<file path="src/rtl/alu_pkg.sv">
`default_nettype none
// +----------------------------------------------------------------------+
// | Module : alu_pkg                                                      |
// | Brief  : Shared opcodes, FSM encoding and data width for the          |
// |          two-requester logic-unit arbiter.                            |
// | Rev    : 1.0 - initial release                                        |
// +----------------------------------------------------------------------+
package alu_pkg;

  localparam int DATA_W = 16;

  // Bitwise operation selectors
  localparam logic [1:0] OP_AND  = 2'b00;
  localparam logic [1:0] OP_NAND = 2'b01;
  localparam logic [1:0] OP_OR   = 2'b10;
  localparam logic [1:0] OP_XOR  = 2'b11;

  // Arbiter FSM encoding
  localparam logic [1:0] ST_IDLE = 2'd0;
  localparam logic [1:0] ST_EXEC = 2'd1;
  localparam logic [1:0] ST_RESP = 2'd2;

  typedef logic [DATA_W-1:0] data_t;
  typedef logic [1:0]        opcode_t;

  // One captured operation together with the requester that issued it
  typedef struct packed {
    data_t   a;
    data_t   b;
    opcode_t op;
    logic    id;
  } req_t;

endpackage
`default_nettype wire

</file>
<file path="src/rtl/logic_unit_arbiter_if.sv">
`default_nettype none
// +----------------------------------------------------------------------+
// | Module : logic_unit_arbiter_if                                        |
// | Brief  : Request/response bus of the logic-unit arbiter. The master   |
// |          side is the requesters plus consumer; the slave side is the  |
// |          arbiter itself.                                              |
// | Rev    : 1.0 - initial release                                        |
// +----------------------------------------------------------------------+
interface logic_unit_arbiter_if;
  import alu_pkg::*;

  logic        req0_valid;
  logic        req0_ready;
  data_t       req0_a;
  data_t       req0_b;
  opcode_t     req0_op;

  logic        req1_valid;
  logic        req1_ready;
  data_t       req1_a;
  data_t       req1_b;
  opcode_t     req1_op;

  logic        rsp_valid;
  logic        rsp_ready;
  data_t       rsp_data;
  logic        rsp_id;

  logic        busy;
  logic [15:0] op_count;

  modport master (
    output req0_valid, req0_a, req0_b, req0_op,
    output req1_valid, req1_a, req1_b, req1_op,
    output rsp_ready,
    input  req0_ready, req1_ready,
    input  rsp_valid, rsp_data, rsp_id,
    input  busy, op_count
  );

  modport slave (
    input  req0_valid, req0_a, req0_b, req0_op,
    input  req1_valid, req1_a, req1_b, req1_op,
    input  rsp_ready,
    output req0_ready, req1_ready,
    output rsp_valid, rsp_data, rsp_id,
    output busy, op_count
  );

endinterface
`default_nettype wire

</file>
<file path="src/rtl/logic_unit.sv">
`default_nettype none
// +----------------------------------------------------------------------+
// | Module : logic_unit                                                   |
// | Brief  : Purely combinational 16-bit bitwise AND/NAND/OR/XOR.         |
// | Rev    : 1.0 - initial release                                        |
// +----------------------------------------------------------------------+
module logic_unit
  import alu_pkg::*;
(
  input  data_t   a_i,
  input  data_t   b_i,
  input  opcode_t op_i,
  output data_t   y_o
);

  // Select the bitwise function named by the opcode
  always_comb begin
    y_o = '0;
    case (op_i)
      OP_AND:  y_o = a_i & b_i;
      OP_NAND: y_o = ~(a_i & b_i);
      OP_OR:   y_o = a_i | b_i;
      OP_XOR:  y_o = a_i ^ b_i;
      default: y_o = '0;
    endcase
  end

endmodule
`default_nettype wire

</file>
<file path="src/rtl/logic_unit_arbiter.sv">
`default_nettype none
// +----------------------------------------------------------------------+
// | Module : logic_unit_arbiter                                           |
// | Brief  : Round-robin arbiter between two requesters sharing one       |
// |          bitwise logic unit. One operation in flight at a time:       |
// |          IDLE (accept) -> EXEC (compute) -> RESP (hold until taken).  |
// | Rev    : 1.0 - initial release                                        |
// +----------------------------------------------------------------------+
module logic_unit_arbiter
  import alu_pkg::*;
(
  input  logic                 clk,
  input  logic                 rst_n,
  logic_unit_arbiter_if.slave  bus
);

  logic [1:0]  state_q,      state_d;
  req_t        req_q,        req_d;
  logic        rsp_valid_q,  rsp_valid_d;
  data_t       rsp_data_q,   rsp_data_d;
  logic        rsp_id_q,     rsp_id_d;
  logic [15:0] op_count_q,   op_count_d;
  logic        last_grant_q, last_grant_d;

  logic        grant;
  logic        idle;
  logic        req_hs;
  data_t       result;

  assign idle = (state_q == ST_IDLE);

  // Grant the lone requester, or on a tie the one that did not win last
  always_comb begin
    grant = bus.req1_valid;
    if (bus.req0_valid && bus.req1_valid) begin
      grant = ~last_grant_q;
    end
  end

  // Ready is forced low while reset is held so nothing is accepted then
  assign bus.req0_ready = rst_n & idle & bus.req0_valid & ~grant;
  assign bus.req1_ready = rst_n & idle & bus.req1_valid &  grant;
  assign req_hs         = rst_n & idle & (bus.req0_valid | bus.req1_valid);

  logic_unit u_logic_unit (
    .a_i  (req_q.a),
    .b_i  (req_q.b),
    .op_i (req_q.op),
    .y_o  (result)
  );

  // Next-state: capture in IDLE, compute in EXEC, hold and retire in RESP
  always_comb begin
    state_d      = state_q;
    req_d        = req_q;
    rsp_valid_d  = rsp_valid_q;
    rsp_data_d   = rsp_data_q;
    rsp_id_d     = rsp_id_q;
    op_count_d   = op_count_q;
    last_grant_d = last_grant_q;
    case (state_q)
      ST_IDLE: begin
        if (req_hs) begin
          req_d.a  = grant ? bus.req1_a  : bus.req0_a;
          req_d.b  = grant ? bus.req1_b  : bus.req0_b;
          req_d.op = grant ? bus.req1_op : bus.req0_op;
          req_d.id = grant;
          state_d  = ST_EXEC;
        end
      end
      ST_EXEC: begin
        rsp_data_d  = result;
        rsp_id_d    = req_q.id;
        rsp_valid_d = 1'b1;
        state_d     = ST_RESP;
      end
      ST_RESP: begin
        if (bus.rsp_ready) begin
          rsp_valid_d  = 1'b0;
          op_count_d   = op_count_q + 16'd1;
          last_grant_d = rsp_id_q;
          state_d      = ST_IDLE;
        end
      end
      default: begin
        state_d = ST_IDLE;
      end
    endcase
  end

  // State registers; reset drops any in-flight operation silently
  always_ff @(posedge clk) begin
    if (!rst_n) begin
      state_q      <= ST_IDLE;
      req_q        <= '0;
      rsp_valid_q  <= 1'b0;
      rsp_data_q   <= '0;
      rsp_id_q     <= 1'b0;
      op_count_q   <= '0;
      last_grant_q <= 1'b1;
    end else begin
      state_q      <= state_d;
      req_q        <= req_d;
      rsp_valid_q  <= rsp_valid_d;
      rsp_data_q   <= rsp_data_d;
      rsp_id_q     <= rsp_id_d;
      op_count_q   <= op_count_d;
      last_grant_q <= last_grant_d;
    end
  end

  assign bus.rsp_valid = rsp_valid_q;
  assign bus.rsp_data  = rsp_data_q;
  assign bus.rsp_id    = rsp_id_q;
  assign bus.busy      = ~idle;
  assign bus.op_count  = op_count_q;

endmodule
`default_nettype wire

</file>
<file path="src/flat_wrapper.sv">
// flat-port wrapper written by rule: the top's interface ports become plain ports
module logic_unit_arbiter_flat import alu_pkg::*;
  (clk, rst_n, bus_req0_valid, bus_req0_a, bus_req0_b, bus_req0_op, bus_req1_valid, bus_req1_a, bus_req1_b, bus_req1_op, bus_rsp_ready, bus_req0_ready, bus_req1_ready, bus_rsp_valid, bus_rsp_data, bus_rsp_id, bus_busy, bus_op_count);
  logic_unit_arbiter_if bus_i ();
  input  logic clk;
  input  logic rst_n;
  input wire logic [$bits(bus_i.req0_valid)-1:0] bus_req0_valid;
  input wire logic [$bits(bus_i.req0_a)-1:0] bus_req0_a;
  input wire logic [$bits(bus_i.req0_b)-1:0] bus_req0_b;
  input wire logic [$bits(bus_i.req0_op)-1:0] bus_req0_op;
  input wire logic [$bits(bus_i.req1_valid)-1:0] bus_req1_valid;
  input wire logic [$bits(bus_i.req1_a)-1:0] bus_req1_a;
  input wire logic [$bits(bus_i.req1_b)-1:0] bus_req1_b;
  input wire logic [$bits(bus_i.req1_op)-1:0] bus_req1_op;
  input wire logic [$bits(bus_i.rsp_ready)-1:0] bus_rsp_ready;
  output wire logic [$bits(bus_i.req0_ready)-1:0] bus_req0_ready;
  output wire logic [$bits(bus_i.req1_ready)-1:0] bus_req1_ready;
  output wire logic [$bits(bus_i.rsp_valid)-1:0] bus_rsp_valid;
  output wire logic [$bits(bus_i.rsp_data)-1:0] bus_rsp_data;
  output wire logic [$bits(bus_i.rsp_id)-1:0] bus_rsp_id;
  output wire logic [$bits(bus_i.busy)-1:0] bus_busy;
  output wire logic [$bits(bus_i.op_count)-1:0] bus_op_count;
  assign bus_i.req0_valid = bus_req0_valid;
  assign bus_i.req0_a = bus_req0_a;
  assign bus_i.req0_b = bus_req0_b;
  assign bus_i.req0_op = bus_req0_op;
  assign bus_i.req1_valid = bus_req1_valid;
  assign bus_i.req1_a = bus_req1_a;
  assign bus_i.req1_b = bus_req1_b;
  assign bus_i.req1_op = bus_req1_op;
  assign bus_i.rsp_ready = bus_rsp_ready;
  assign bus_req0_ready = bus_i.req0_ready;
  assign bus_req1_ready = bus_i.req1_ready;
  assign bus_rsp_valid = bus_i.rsp_valid;
  assign bus_rsp_data = bus_i.rsp_data;
  assign bus_rsp_id = bus_i.rsp_id;
  assign bus_busy = bus_i.busy;
  assign bus_op_count = bus_i.op_count;
  logic_unit_arbiter u_core (.clk(clk), .rst_n(rst_n), .bus(bus_i));
endmodule
</file>
<file path="config.mk">
export PLATFORM = asap7
export DESIGN_NAME = logic_unit_arbiter_flat
export DESIGN_NICKNAME = d
export VERILOG_FILES = /design/src/rtl/alu_pkg.sv /design/src/rtl/logic_unit_arbiter_if.sv /design/src/rtl/logic_unit.sv /design/src/rtl/logic_unit_arbiter.sv /design/src/flat_wrapper.sv
export SDC_FILE = /design/constraint.sdc
export NUM_CORES = 1
export LEC_CHECK = 0
export BUFFER_PORTS_ARGS = -buffer_cell BUFx4_ASAP7_75t_R
export CAP_MARGIN = 20
export CORE_ASPECT_RATIO = 2
export CORE_MARGIN = 2.5
export CORE_UTILIZATION = 40
export CORNER = BC
export DETAILED_ROUTE_END_ITERATION = 16
export PLACE_DENSITY = 0.69
export SLEW_MARGIN = 20
export SYNTH_ARGS = -nofsm -noshare
export SYNTH_HDL_FRONTEND = slang
export SYNTH_SLANG_ARGS = --single-unit
export TNS_END_PERCENT = 100
</file>
<file path="constraint.sdc">
# times in ps, capacitances in fF
create_clock -name clk -period 260 [get_ports clk]
set_input_delay 39 -clock clk [delete_from_list [all_inputs] [get_ports clk]]
set_output_delay 39 -clock clk [all_outputs]
set_load 2 [all_outputs]
</file>
Yosys cells after proc, flatten, opt, wreduce, memory -nomap -nowiden --
Index checks and enable logic that the tools add are counted.
Word-level totals: register bits after elaboration 72, output and inout bits 37
Operators by class: add/sub/neg operators 1, equal/unequal tests 7, multiplexer cells 10, bitwise gates (word level) 14, reduce and logical (&&, ||, !) cells 8
Operator list (number):
- one-hot mux 16 bit (4 select lines) | 1
- 2-to-1 mux 16 bit | 2
- adder 16 x 1 -> 16 bit (second input constant) | 1
- bitwise AND 16 bit | 1
- inverter 16 bit | 1
- OR 16 bit | 1
- XOR 16 bit | 1
- AND reduction 2 bit | 4
- bitwise AND 1 bit | 6
- == test 2 bit (second input constant) | 3
- 2-to-1 mux 2 bit | 3
- one-hot mux 2 bit (3 select lines) | 1
- == test 2 x 1 -> 1 bit (second input constant) | 2
- zero test 2 bit | 2
- != test 2 bit (second input constant) | 2
- inverter 1 bit | 3
- 2-to-1 mux 1 bit | 2
- one-hot mux 1 bit (2 select lines) | 1
- nonzero test 2 bit | 1
- logical AND 1 bit | 1
- OR 1 bit | 1

Logic depth before layout (Yosys ltp) --
Gate-level depths: netlist of the first run.
depth after elaboration 5, depth in mapped cells 7

Modules after synthesis --
From an unflattened synthesis of the first run, not the netlist that was laid out.
Second synthesis, totals: cells, all modules 513, area, all modules 62.709 µm²
Modules (own cells, without submodules):
- logic_unit_arbiter | instances 1, cells an instance 442, area each 53.261 µm²
- logic_unit | instances 1, cells an instance 71, area each 9.448 µm²

Worst setup path after synthesis of the first run --
No wires, ideal clock.
kind register -> register, from register u_core.state_q[0], to register u_core.op_count_q[12], in the netlist u_core.bus.op_count[12], setup time 14.3 ps, arrival 175.6 ps, data required time 245.7 ps, path slack 70.1 ps, stages on the path, launching flop included 8, path buffers 2, cells stage by stage DFFHQNx1 -> INVx2 -> OR5x1 -> BUFx3 -> OR4x1 -> BUFx6f -> OR3x1 -> AOI21x1
Between the ends: cells in the longest elaborated chain, start to end 2
RTL lines:
- start: declaration | RTL line logic_unit_arbiter.sv:17 | logic [1:0] state_q, state_d;
- start signal: assignment | RTL line logic_unit_arbiter.sv:102 | state_q <= state_d;
- == test 2 bit | RTL line logic_unit_arbiter.sv:61 | case (state_q)
- AND reduction 2 bit (no line)
- end signal: assignment | RTL line logic_unit_arbiter.sv:107 | op_count_q <= op_count_d;
- end: declaration | RTL line logic_unit_arbiter.sv:22 | logic [15:0] op_count_q, op_count_d;
No other way between the ends. A chain may end at the register's enable or synchronous reset.

Worst setup path in the final report of the first run --
from register u_core.last_grant_q, to output port bus_req0_ready
Between the ends: cells in the longest elaborated chain, start to end 4
RTL lines:
- start: declaration | RTL line logic_unit_arbiter.sv:23 | logic last_grant_q, last_grant_d;
- start signal: assignment | RTL line logic_unit_arbiter.sv:108 | last_grant_q <= last_grant_d;
- inverter 1 bit | RTL line logic_unit_arbiter.sv:36 | grant = ~last_grant_q;
- 2-to-1 mux 1 bit | RTL line logic_unit_arbiter.sv:35 | if (bus.req0_valid && bus.req1_valid) begin
- inverter 1 bit | RTL line logic_unit_arbiter.sv:41 | assign bus.req0_ready = rst_n & idle & bus.req0_valid & ~grant;
- bitwise AND 1 bit | RTL line logic_unit_arbiter.sv:41
- end: declaration | RTL line flat_wrapper.sv:16 | output wire logic [$bits(bus_i.req0_ready)-1:0] bus_req0_ready;
No other way between the ends.

==> reports/results.ini, run 1 <==
[power_and_ir_drop]
p_int_uw=832
seqPwrFrac_pct=44.0
p_sw_share_pct=25.8
clockPowerShare_pct=31.5
switching_power_uw=289
power_density_nw_per_um2=16000
ir_drop_mv=4.27
combPwrFrac_pct=24.5
power_leakage_nw=44.1

[cts]
cts_tree=done
cts_post_setup_buffers_inserted=0
ctsHoldBuffers=0
clock_path_buffers=2
cts_max_level=3
numCtsBuffers=9
cts_sinks=72
cts_resized=0
clk_latency_ps=47
clk_pin_slew_ps=16
root_buffer=BUFx4

[grt]
overflow=0
grt_start_max_net_pins=70
grt_pass1_vias=4183
grt_pass1_wl_um=2080
grtUsageTotal_pct=5.67

[floorplanning]
die_h_um=21.6
die-area_um2=288
pin_count=110
core_area_um2=134
rows=60
start_util_pct=41.3
fp.dieW_um=13.3

[min_path]
hold_path_end=u_core.state_q[1]
worstHoldStart=bus_rsp_ready
min_path_cells=3
hold_class=input pin to register

[setup_path]
reg2reg_depth=5
r2r_end=u_core.bus.op_count[12]
critical_path_class=register to output port
cp.arrival_ps=188
critPathMaxFanout=18
r2r_setup_slack_ps=49
r2r-start=u_core.state_q[0]
required_ps=221
critPathLaunchType=register
end_kind=output port

[detailed_routing]
highest_layer=M5
wl_m2_um=446
antenna_left=0
vias=4246
drtPass1Iterations=4
wl_m3_um=671
drc=0
drt_iter0_markers=103
vias_per_cell=6.23
wl_per_cell_um=2.01
route.m4.wl_um=121
totalWireLength_um=1370

[synthesis]
synthCells=464
synth_fp_nets=537
synth.most_common_cell=DFFHQNx1
synth_common_cells=72 x DFFHQNx1, 69 x INVx1, 64 x AO21x1
yosys_warnings=1
syn_area_per_cell_um2=0.119
synth_area_leader_cell=DFFHQNx1
ys_ff_latch=72
syn-cell-area_um2=55.3
synthFlopType=DFFHQNx1
yosysSeqAreaShare_pct=38.0
synth.distinct_cells=24
yosys-top-cells-area=DFFHQNx1 38%, OA211x2 12%, AO21x1 10%
async_flop_share_pct=0
yosys.area.top_type_share_pct=38.0

[final_layout]
fin_nets=631
areaGrowthSynthToFinish_pct=27.0
layout-drive-gt1-share_pct=44.0
fin_area_um2=70.2
final.fill_count=753
antenna-diode-count=0

[timing]
max_freq_ghz=4.40
maxSlewViolCount=0
setup_viol=0
period_needed_ps=227
fin_crit_sh_pct=87.4
worst_slack_ps=32.8
hold_viol=0
rsz0062_at_grt=false
fin_setup_tns_ps=0
tightest_slew_ps=113
timing.slew.headroom_pct=64.6
fin_skew_ps=2.88

[place]
port_buffers=109
hpwl_um=1120
placed_cell_area_um2=68.1
globalplace.congestion=0.520
place_ws_ps=34.9

[run]
cap_violations=0

[status]
status=finished, final reports clean

==> critical path, stage by stage (launching register included) <==
cell,delay [ps]
DFFHQNx1,44
OAI21x1,44
AND3x1,32
BUFx4,21
==> power by group through the flow <==
| stage | Sequential [mW] | Combinational [mW] | Clock (mW) |
|---|---|---|---|
| 2_1_floorplan | 0.503 | 0.202 | 0 |
| 4_1_cts | 0.494 | 0.277 | 0.355 |
| 5_1_grt | 0.495 | 0.290 | 0.368 |
| 3_5_place_dp | 0.509 | 0.277 | 0 |
| 3_3_place_gp | 0.508 | 0.275 | 0 |
| 6_report | 0.494 | 0.275 | 0.353 |
==> worst max path at each step <==
stage / start / to / slack, ps
CTS: u_core.last_grant_q / bus_req0_ready / 29
finish: u_core.last_grant_q / bus_req0_ready / 33
detailed placement: bus_rsp_ready / u_core.bus.op_count[15] / 35
global placement: bus_rsp_ready / u_core.bus.op_count[15] / 38
floorplan: u_core.state_q[0] / u_core.bus.op_count[12] / 70
global route: u_core.last_grant_q / bus_req0_ready / 22
==> state kept, by name, indices dropped and copies added (netlist names) <==
register	cells
u_core.bus.rsp_id	1
u_core.state_q	2
u_core.req_q	35
u_core.bus.rsp_valid	1
u_core.bus.rsp_data	16
u_core.last_grant_q	1
u_core.bus.op_count	16
==> area by class of cell <==
type	instances	area (um^2)	share of cell area (%)
multi-input combinational	289	28.7	40.9
sequential	72	21.0	29.9
timing repair buffer	116	11.8	16.8
tap	120	3.50	4.98
inverter	70	3.08	4.38
clock buffer	15	2.13	3.03
==> cell families (layout without fill, tap and decap cells) <==
logic type,Yosys count,in the layout,synth area share [%]
and+or+nand+nor,133,133,21.2
xor gates and xnor gates,5,5,1.48
buffers and inverters,103,201,10.1
DFF,72,72,38.0
AOI/OAI and AO/OA,151,151,29.2
==> cell usage in the layout (no fill, tap or decap), types with 11 or more instances in the layout <==
master	synthesis	layout
AND2x2	45	45
AO21x1	64	64
AO221x1	13	13
BUFx4	0	118
DFFHQNx1	72	72
INVx1	69	69
NAND2x1	39	39
OA211x2	57	57
OAI21x1	11	11
OR3x1	28	28
==> routing by layer <==
| layer | global-route usage [%] | up-vias |
|---|---|---|
| M2 | 9.52 | 2212 |
| M5 | 3.77 | 0 |
| M3 | 12.0 | 215 |
| M4 | 2.40 | 60 |
| M7 | 0 | - |
| M6 | 0 | 0 |
| M1 | - | 1759 |
==> per-stage QoR <==
| stage | util, % | hold WS [ps] | power, mW | std cells |
|---|---|---|---|---|
| after CTS | 52.5 | 15.3 | 1.13 | 682 |
| after detailed placement | 50.9 | 41.6 | 0.785 | 667 |
| final | 52.5 | 16.8 | 1.12 | 682 |
| after global routing | 52.5 | 13.5 | 1.15 | 682 |
| after global placement | 50.9 | 40.4 | 0.783 | 667 |
| after floorplan | - | 39.2 | 0.706 | 464 |
No activity file was read; power rests on OpenSTA's default activity.
==> inputs of run 2 (changes only) <==
- GPL_TIMING_DRIVEN: default -> 0
- clock period: 260 -> 250 ps (I/O delays scaled with it)
==> reports/results.ini, run 2 (synthesized netlist as in run 1, its figures left out) <==
[final_layout]
final_common_cell=BUFx4
largest_register=u_core.req_q
largest_reg_flops=35  ; unchanged
antenna-diode-count=0  ; unchanged
layout-drive-gt1-share_pct=46.5  ; +2.6 points
utilization_pct=53.9  ; +1.5 points
fin_nets=657  ; +4.1%
areaGrowthSynthToFinish_pct=30.5
final_cell_mix=118 x BUFx4, 72 x DFFHQNx1, 69 x INVx1

[grt]
overflow=0  ; unchanged
busiest_layer=M3
grt_pass1_wl_um=2240  ; +7.9%
use_m2_pct=9.98  ; +0.46 points
m4_usage_pct=2.61  ; +0.20 points
m3_usage_pct=13.9  ; +1.8 points
grt_pass1_vias=4436  ; +6.0%
grtUsageTotal_pct=6.14  ; +0.47 points
grt_start_max_net_pins=14  ; -80%

[setup_path]
r2r-start=u_core.state_q[0]
critical_path_class=register to output port
startpoint=u_core.last_grant_q
cp.arrival_ps=189  ; about the same
r2r_setup_slack_ps=47  ; -2 ps
reg2reg_depth=7  ; +2
required_ps=213  ; -9 ps
r2r_end=u_core.bus.op_count[12]
endpoint=bus_req1_ready
critPathLaunchType=register
end_kind=output port
critPathMaxFanout=10  ; -8

[timing]
setup_viol=0  ; unchanged
timing.slew.headroom_pct=83.6  ; +19 points
max_freq_ghz=4.41
fin_skew_ps=3.09  ; +0.209 ps
tightest_slew_ps=52.6  ; -60.6 ps
maxSlewViolCount=0  ; unchanged
rsz0062_at_grt=false
fin_setup_tns_ps=0  ; unchanged
period_needed_ps=227
fin_crit_sh_pct=90.7
hold_viol=0  ; unchanged

[cts]
cts_max_level=3  ; unchanged
clk_pin_slew_ps=19  ; +3 ps
clock_path_buffers=2  ; unchanged
numCtsBuffers=9  ; unchanged
root_buffer=BUFx4
clk_latency_ps=48  ; about the same
cts_sinks=72  ; unchanged
cts_post_setup_buffers_inserted=0  ; unchanged
cts_tree=done
cts_resized=0  ; unchanged
ctsHoldBuffers=0  ; unchanged

[detailed_routing]
drc=0  ; unchanged
vias=4331  ; +2.0%
drt_iter0_markers=113  ; +9.7%
drtPass1Iterations=4  ; unchanged
wl_per_cell_um=2.05  ; +2.0%
antenna_left=0  ; unchanged
totalWireLength_um=1450  ; +6.1%
vias_per_cell=6.11  ; -1.9%

[power_and_ir_drop]
power_density_nw_per_um2=16500  ; +3.6%
ir_drop_mv=5.22  ; +22%
power_leakage_nw=45.8  ; +3.7%

[floorplanning]
core_area_um2=134  ; unchanged
die-area_um2=288  ; unchanged
start_util_pct=41.3  ; unchanged
fp.dieW_um=13.3  ; unchanged
pin_count=110  ; unchanged
rows=60  ; unchanged
die_h_um=21.6  ; unchanged

[run]
cap_violations=0  ; unchanged

[min_path]
hold_class=input pin to register

[status]
status=finished, final reports clean

[place]
globalplace.congestion=0.552  ; +6.1%
port_buffers=109  ; unchanged
hpwl_um=1260  ; +13%

-- run 2: power breakdown --
group	switching (mW)	internal, mW
combinational	0.126	0.172
clock	0.171	0.212
sequential	0.0306	0.482
total	0.328	0.866
-- run 2: worst min-delay path by stage --
stage	from	to	slack [ps]	depth (start not counted)
floorplan	u_core.req_q[0]	u_core.req_q[0]	39	1
global placement	u_core.req_q[0]	u_core.req_q[0]	40	1
detailed placement	u_core.req_q[0]	u_core.req_q[0]	41	1
CTS	bus_rsp_ready	u_core.state_q[1]	10	3
global route	bus_rsp_ready	u_core.state_q[1]	10	3
finish	bus_rsp_ready	u_core.state_q[1]	11	3
-- run 2: area by class of cell --
class / count / area, um^2
Fill cell: 763 / 61.7
Multi-Input combinational cell: 289 / 28.7
Sequential cell: 72 / 21.0
Timing Repair Buffer: 109 / 11.1
Tap cell: 120 / 3.50
Inverter: 70 / 3.08
Buffer: 33 / 2.51
Clock buffer: 12 / 1.91
Clock inverter: 4 / 0.350
-- run 2: layer usage --
metal | vias to the layer above | routed length [um]
M7 | - | 0
M5 | 0 | 107
M2 | 2255 | 453
M6 | 0 | 0
M4 | 52 | 132
M3 | 212 | 757
M1 | 1812 | -
-- run 2: per-stage QoR --
| step | power, mW | setup WS [ps] | area [um^2] | std cells | hold slack [ps] |
|---|---|---|---|---|---|
| after CTS | 1.20 | 21.7 | 72.2 | 709 | 10.4 |
| after global routing | 1.23 | 15.5 | 72.2 | 709 | 10.3 |
| after floorplan | 0.734 | 60.1 | 55.3 | 464 | 39.2 |
| final | 1.19 | 23.3 | 72.2 | 709 | 11.0 |
| after global placement | 0.825 | 43.8 | 69.9 | 693 | 40.2 |
| after detailed placement | 0.828 | 43.1 | 69.9 | 693 | 40.9 |
-- run 2: worst max-delay path, cell delays in order (launching register included) --
cell      delay, ps
DFFHQNx1         46
OA21x2           29
BUFx2            27
AND2x2           21
BUFx4            19
==> inputs of run 3 (changes only) <==
- CORE_UTILIZATION: 40 -> 25
- PLACE_DENSITY: 0.69 -> default
==> reports/results.ini, run 3 (synthesized netlist as in run 1, its figures left out) <==
[floorplanning]
pin_count=110  ; unchanged
die-area_um2=404  ; +40%
start_util_pct=25.4  ; -16 points
rows=77  ; +28%
fp.dieW_um=15.5  ; +17%
core_area_um2=218  ; +63%
die_h_um=26.0  ; +20%

[final_layout]
final.fill_count=1110  ; +45%
areaGrowthSynthToFinish_pct=31.9
final_cell_mix=118 x BUFx4, 72 x DFFHQNx1, 69 x INVx1
largest_register=u_core.req_q
utilization_pct=33.5  ; -20 points
antenna-diode-count=0  ; unchanged
fin_area_um2=72.9  ; +1.1%
final_common_cell=BUFx4
largest_reg_flops=35  ; unchanged
fin_nets=657  ; unchanged
layout-drive-gt1-share_pct=46.5  ; unchanged

[setup_path]
critPathBufInv=2  ; unchanged
critical_path_class=register to output port
reg2reg_depth=7  ; unchanged
critPathLaunchType=register
cp.arrival_ps=196  ; +6 ps
path_cells=OA21x2, BUFx2, AND2x2, BUFx4
end_kind=output port
cpLargestDelayFamily=buffers and inverters
r2r_setup_slack_ps=46  ; about the same
critPathMaxFanout=10  ; unchanged
slowest_delay_ps=46  ; about the same
required_ps=213  ; about the same
worst_path_max_delay_cell=DFFHQNx1
cp.depth=4  ; unchanged

[cts]
numCtsBuffers=9  ; unchanged
root_buffer=BUFx4
clock_path_buffers=2  ; unchanged
cts_tree=done
cts_max_level=3  ; unchanged
ctsHoldBuffers=0  ; unchanged
clk_latency_ps=47  ; about the same
clk_pin_slew_ps=19  ; about the same
cts_post_setup_buffers_inserted=0  ; unchanged
cts_resized=0  ; unchanged
cts_sinks=72  ; unchanged

[power_and_ir_drop]
power_leakage_nw=45.5  ; -0.56%
power_density_nw_per_um2=16000  ; -3.3%
power_mw=1.17  ; -2.2%
ir_drop_mv=4.77  ; -8.8%

[timing]
setup_viol=0  ; unchanged
tightest_slew_ps=51.4  ; -1.26 ps
timing.slew.headroom_pct=84.0  ; +0.39 points
period_needed_ps=233  ; +6.47 ps
fin_crit_sh_pct=93.3  ; +2.6 points
fin_skew_ps=3.11  ; +0.0214 ps
max_freq_ghz=4.29  ; -2.8%
fin_setup_tns_ps=0  ; unchanged
maxSlewViolCount=0  ; unchanged
rsz0062_at_grt=false
hold_viol=0  ; unchanged

[detailed_routing]
antenna_left=0  ; unchanged
drtPass1Iterations=4  ; unchanged
vias_per_cell=5.89  ; -3.5%
wl_per_cell_um=2.14  ; +4.5%
totalWireLength_um=1590  ; +9.5%
vias=4379  ; +1.1%
drt_iter0_markers=109  ; -3.5%
drc=0  ; unchanged

[grt]
overflow=0  ; unchanged
grt_start_max_net_pins=13  ; -1
grt_pass1_wl_um=2380  ; +5.9%
grt_pass1_vias=4301  ; -3.0%
grtUsageTotal_pct=4.71  ; -1.4 points

[min_path]
min_path_cells=3  ; unchanged
hold_class=input pin to register

[place]
port_buffers=109  ; unchanged
placed_cell_area_um2=70.9  ; +1.4%
globalplace.congestion=0.530  ; -4.1%
hpwl_um=1360  ; +8.1%

[status]
status=finished, final reports clean

[run]
cap_violations=0  ; unchanged

==> run 3: cell count changes in the layout (fill, tap and decap cells not counted) <==
cell    change
BUFx12      +1
BUFx24      -1
INVx5       -2
BUFx4f      +1
INVx3       +1
==> run 3: final cells by class <==
cell class / count / area (um^2) / share of cell area (%)
clock buffer: 13 / 1.82 / 2.50
clock inverter: 3 / 0.219 / 0.300
tap: 154 / 4.49 / 6.16
inverter: 70 / 3.08 / 4.22
multi-input combinational: 289 / 28.7 / 39.4
sequential: 72 / 21.0 / 28.8
buffer: 33 / 2.51 / 3.44
timing repair buffer: 109 / 11.1 / 15.3
==> run 3: layer usage <==
metal / global-route usage, % / routed length (um)
M7: 0 / 0
M6: 0 / 0
M5: 1.73 / 71
M4: 2.97 / 180
M3: 9.96 / 795
M2: 8.24 / 542
==> run 3: worst min-delay path, stage by stage <==
cell     delay, ps
BUFx4           15
OR3x1           13
AOI21x1          7
==> run 3: power breakdown <==
group	leakage (nW)	internal, mW	total (mW)	switching [mW]
Combinational	32.2	0.172	0.301	0.129
Sequential	11.7	0.483	0.512	0.0294
Clock	1.69	0.191	0.354	0.163
Total	45.5	0.846	1.17	0.322
==> run 3: stage by stage <==
step           hold slack, ps  cells  setup slack [ps]
2_1_floorplan            39.2    464              60.1
3_3_place_gp             40.5    727              44.3
3_5_place_dp             40.7    727              44.1
4_1_cts                  12.7    743              14.5
5_1_grt                  11.6    743              7.98
6_report                 15.4    743              16.9
==> run 3: path summary, 6_finish.rpt <==
| kind | from | end |
|---|---|---|
| worst max-delay path | u_core.last_grant_q | bus_req1_ready |
| worst min-delay path | bus_rsp_ready | u_core.state_q[1] |
| worst max register to register | u_core.state_q[0] | u_core.bus.op_count[12] |
| worst min register to register | u_core.req_q[0] | u_core.req_q[0] |
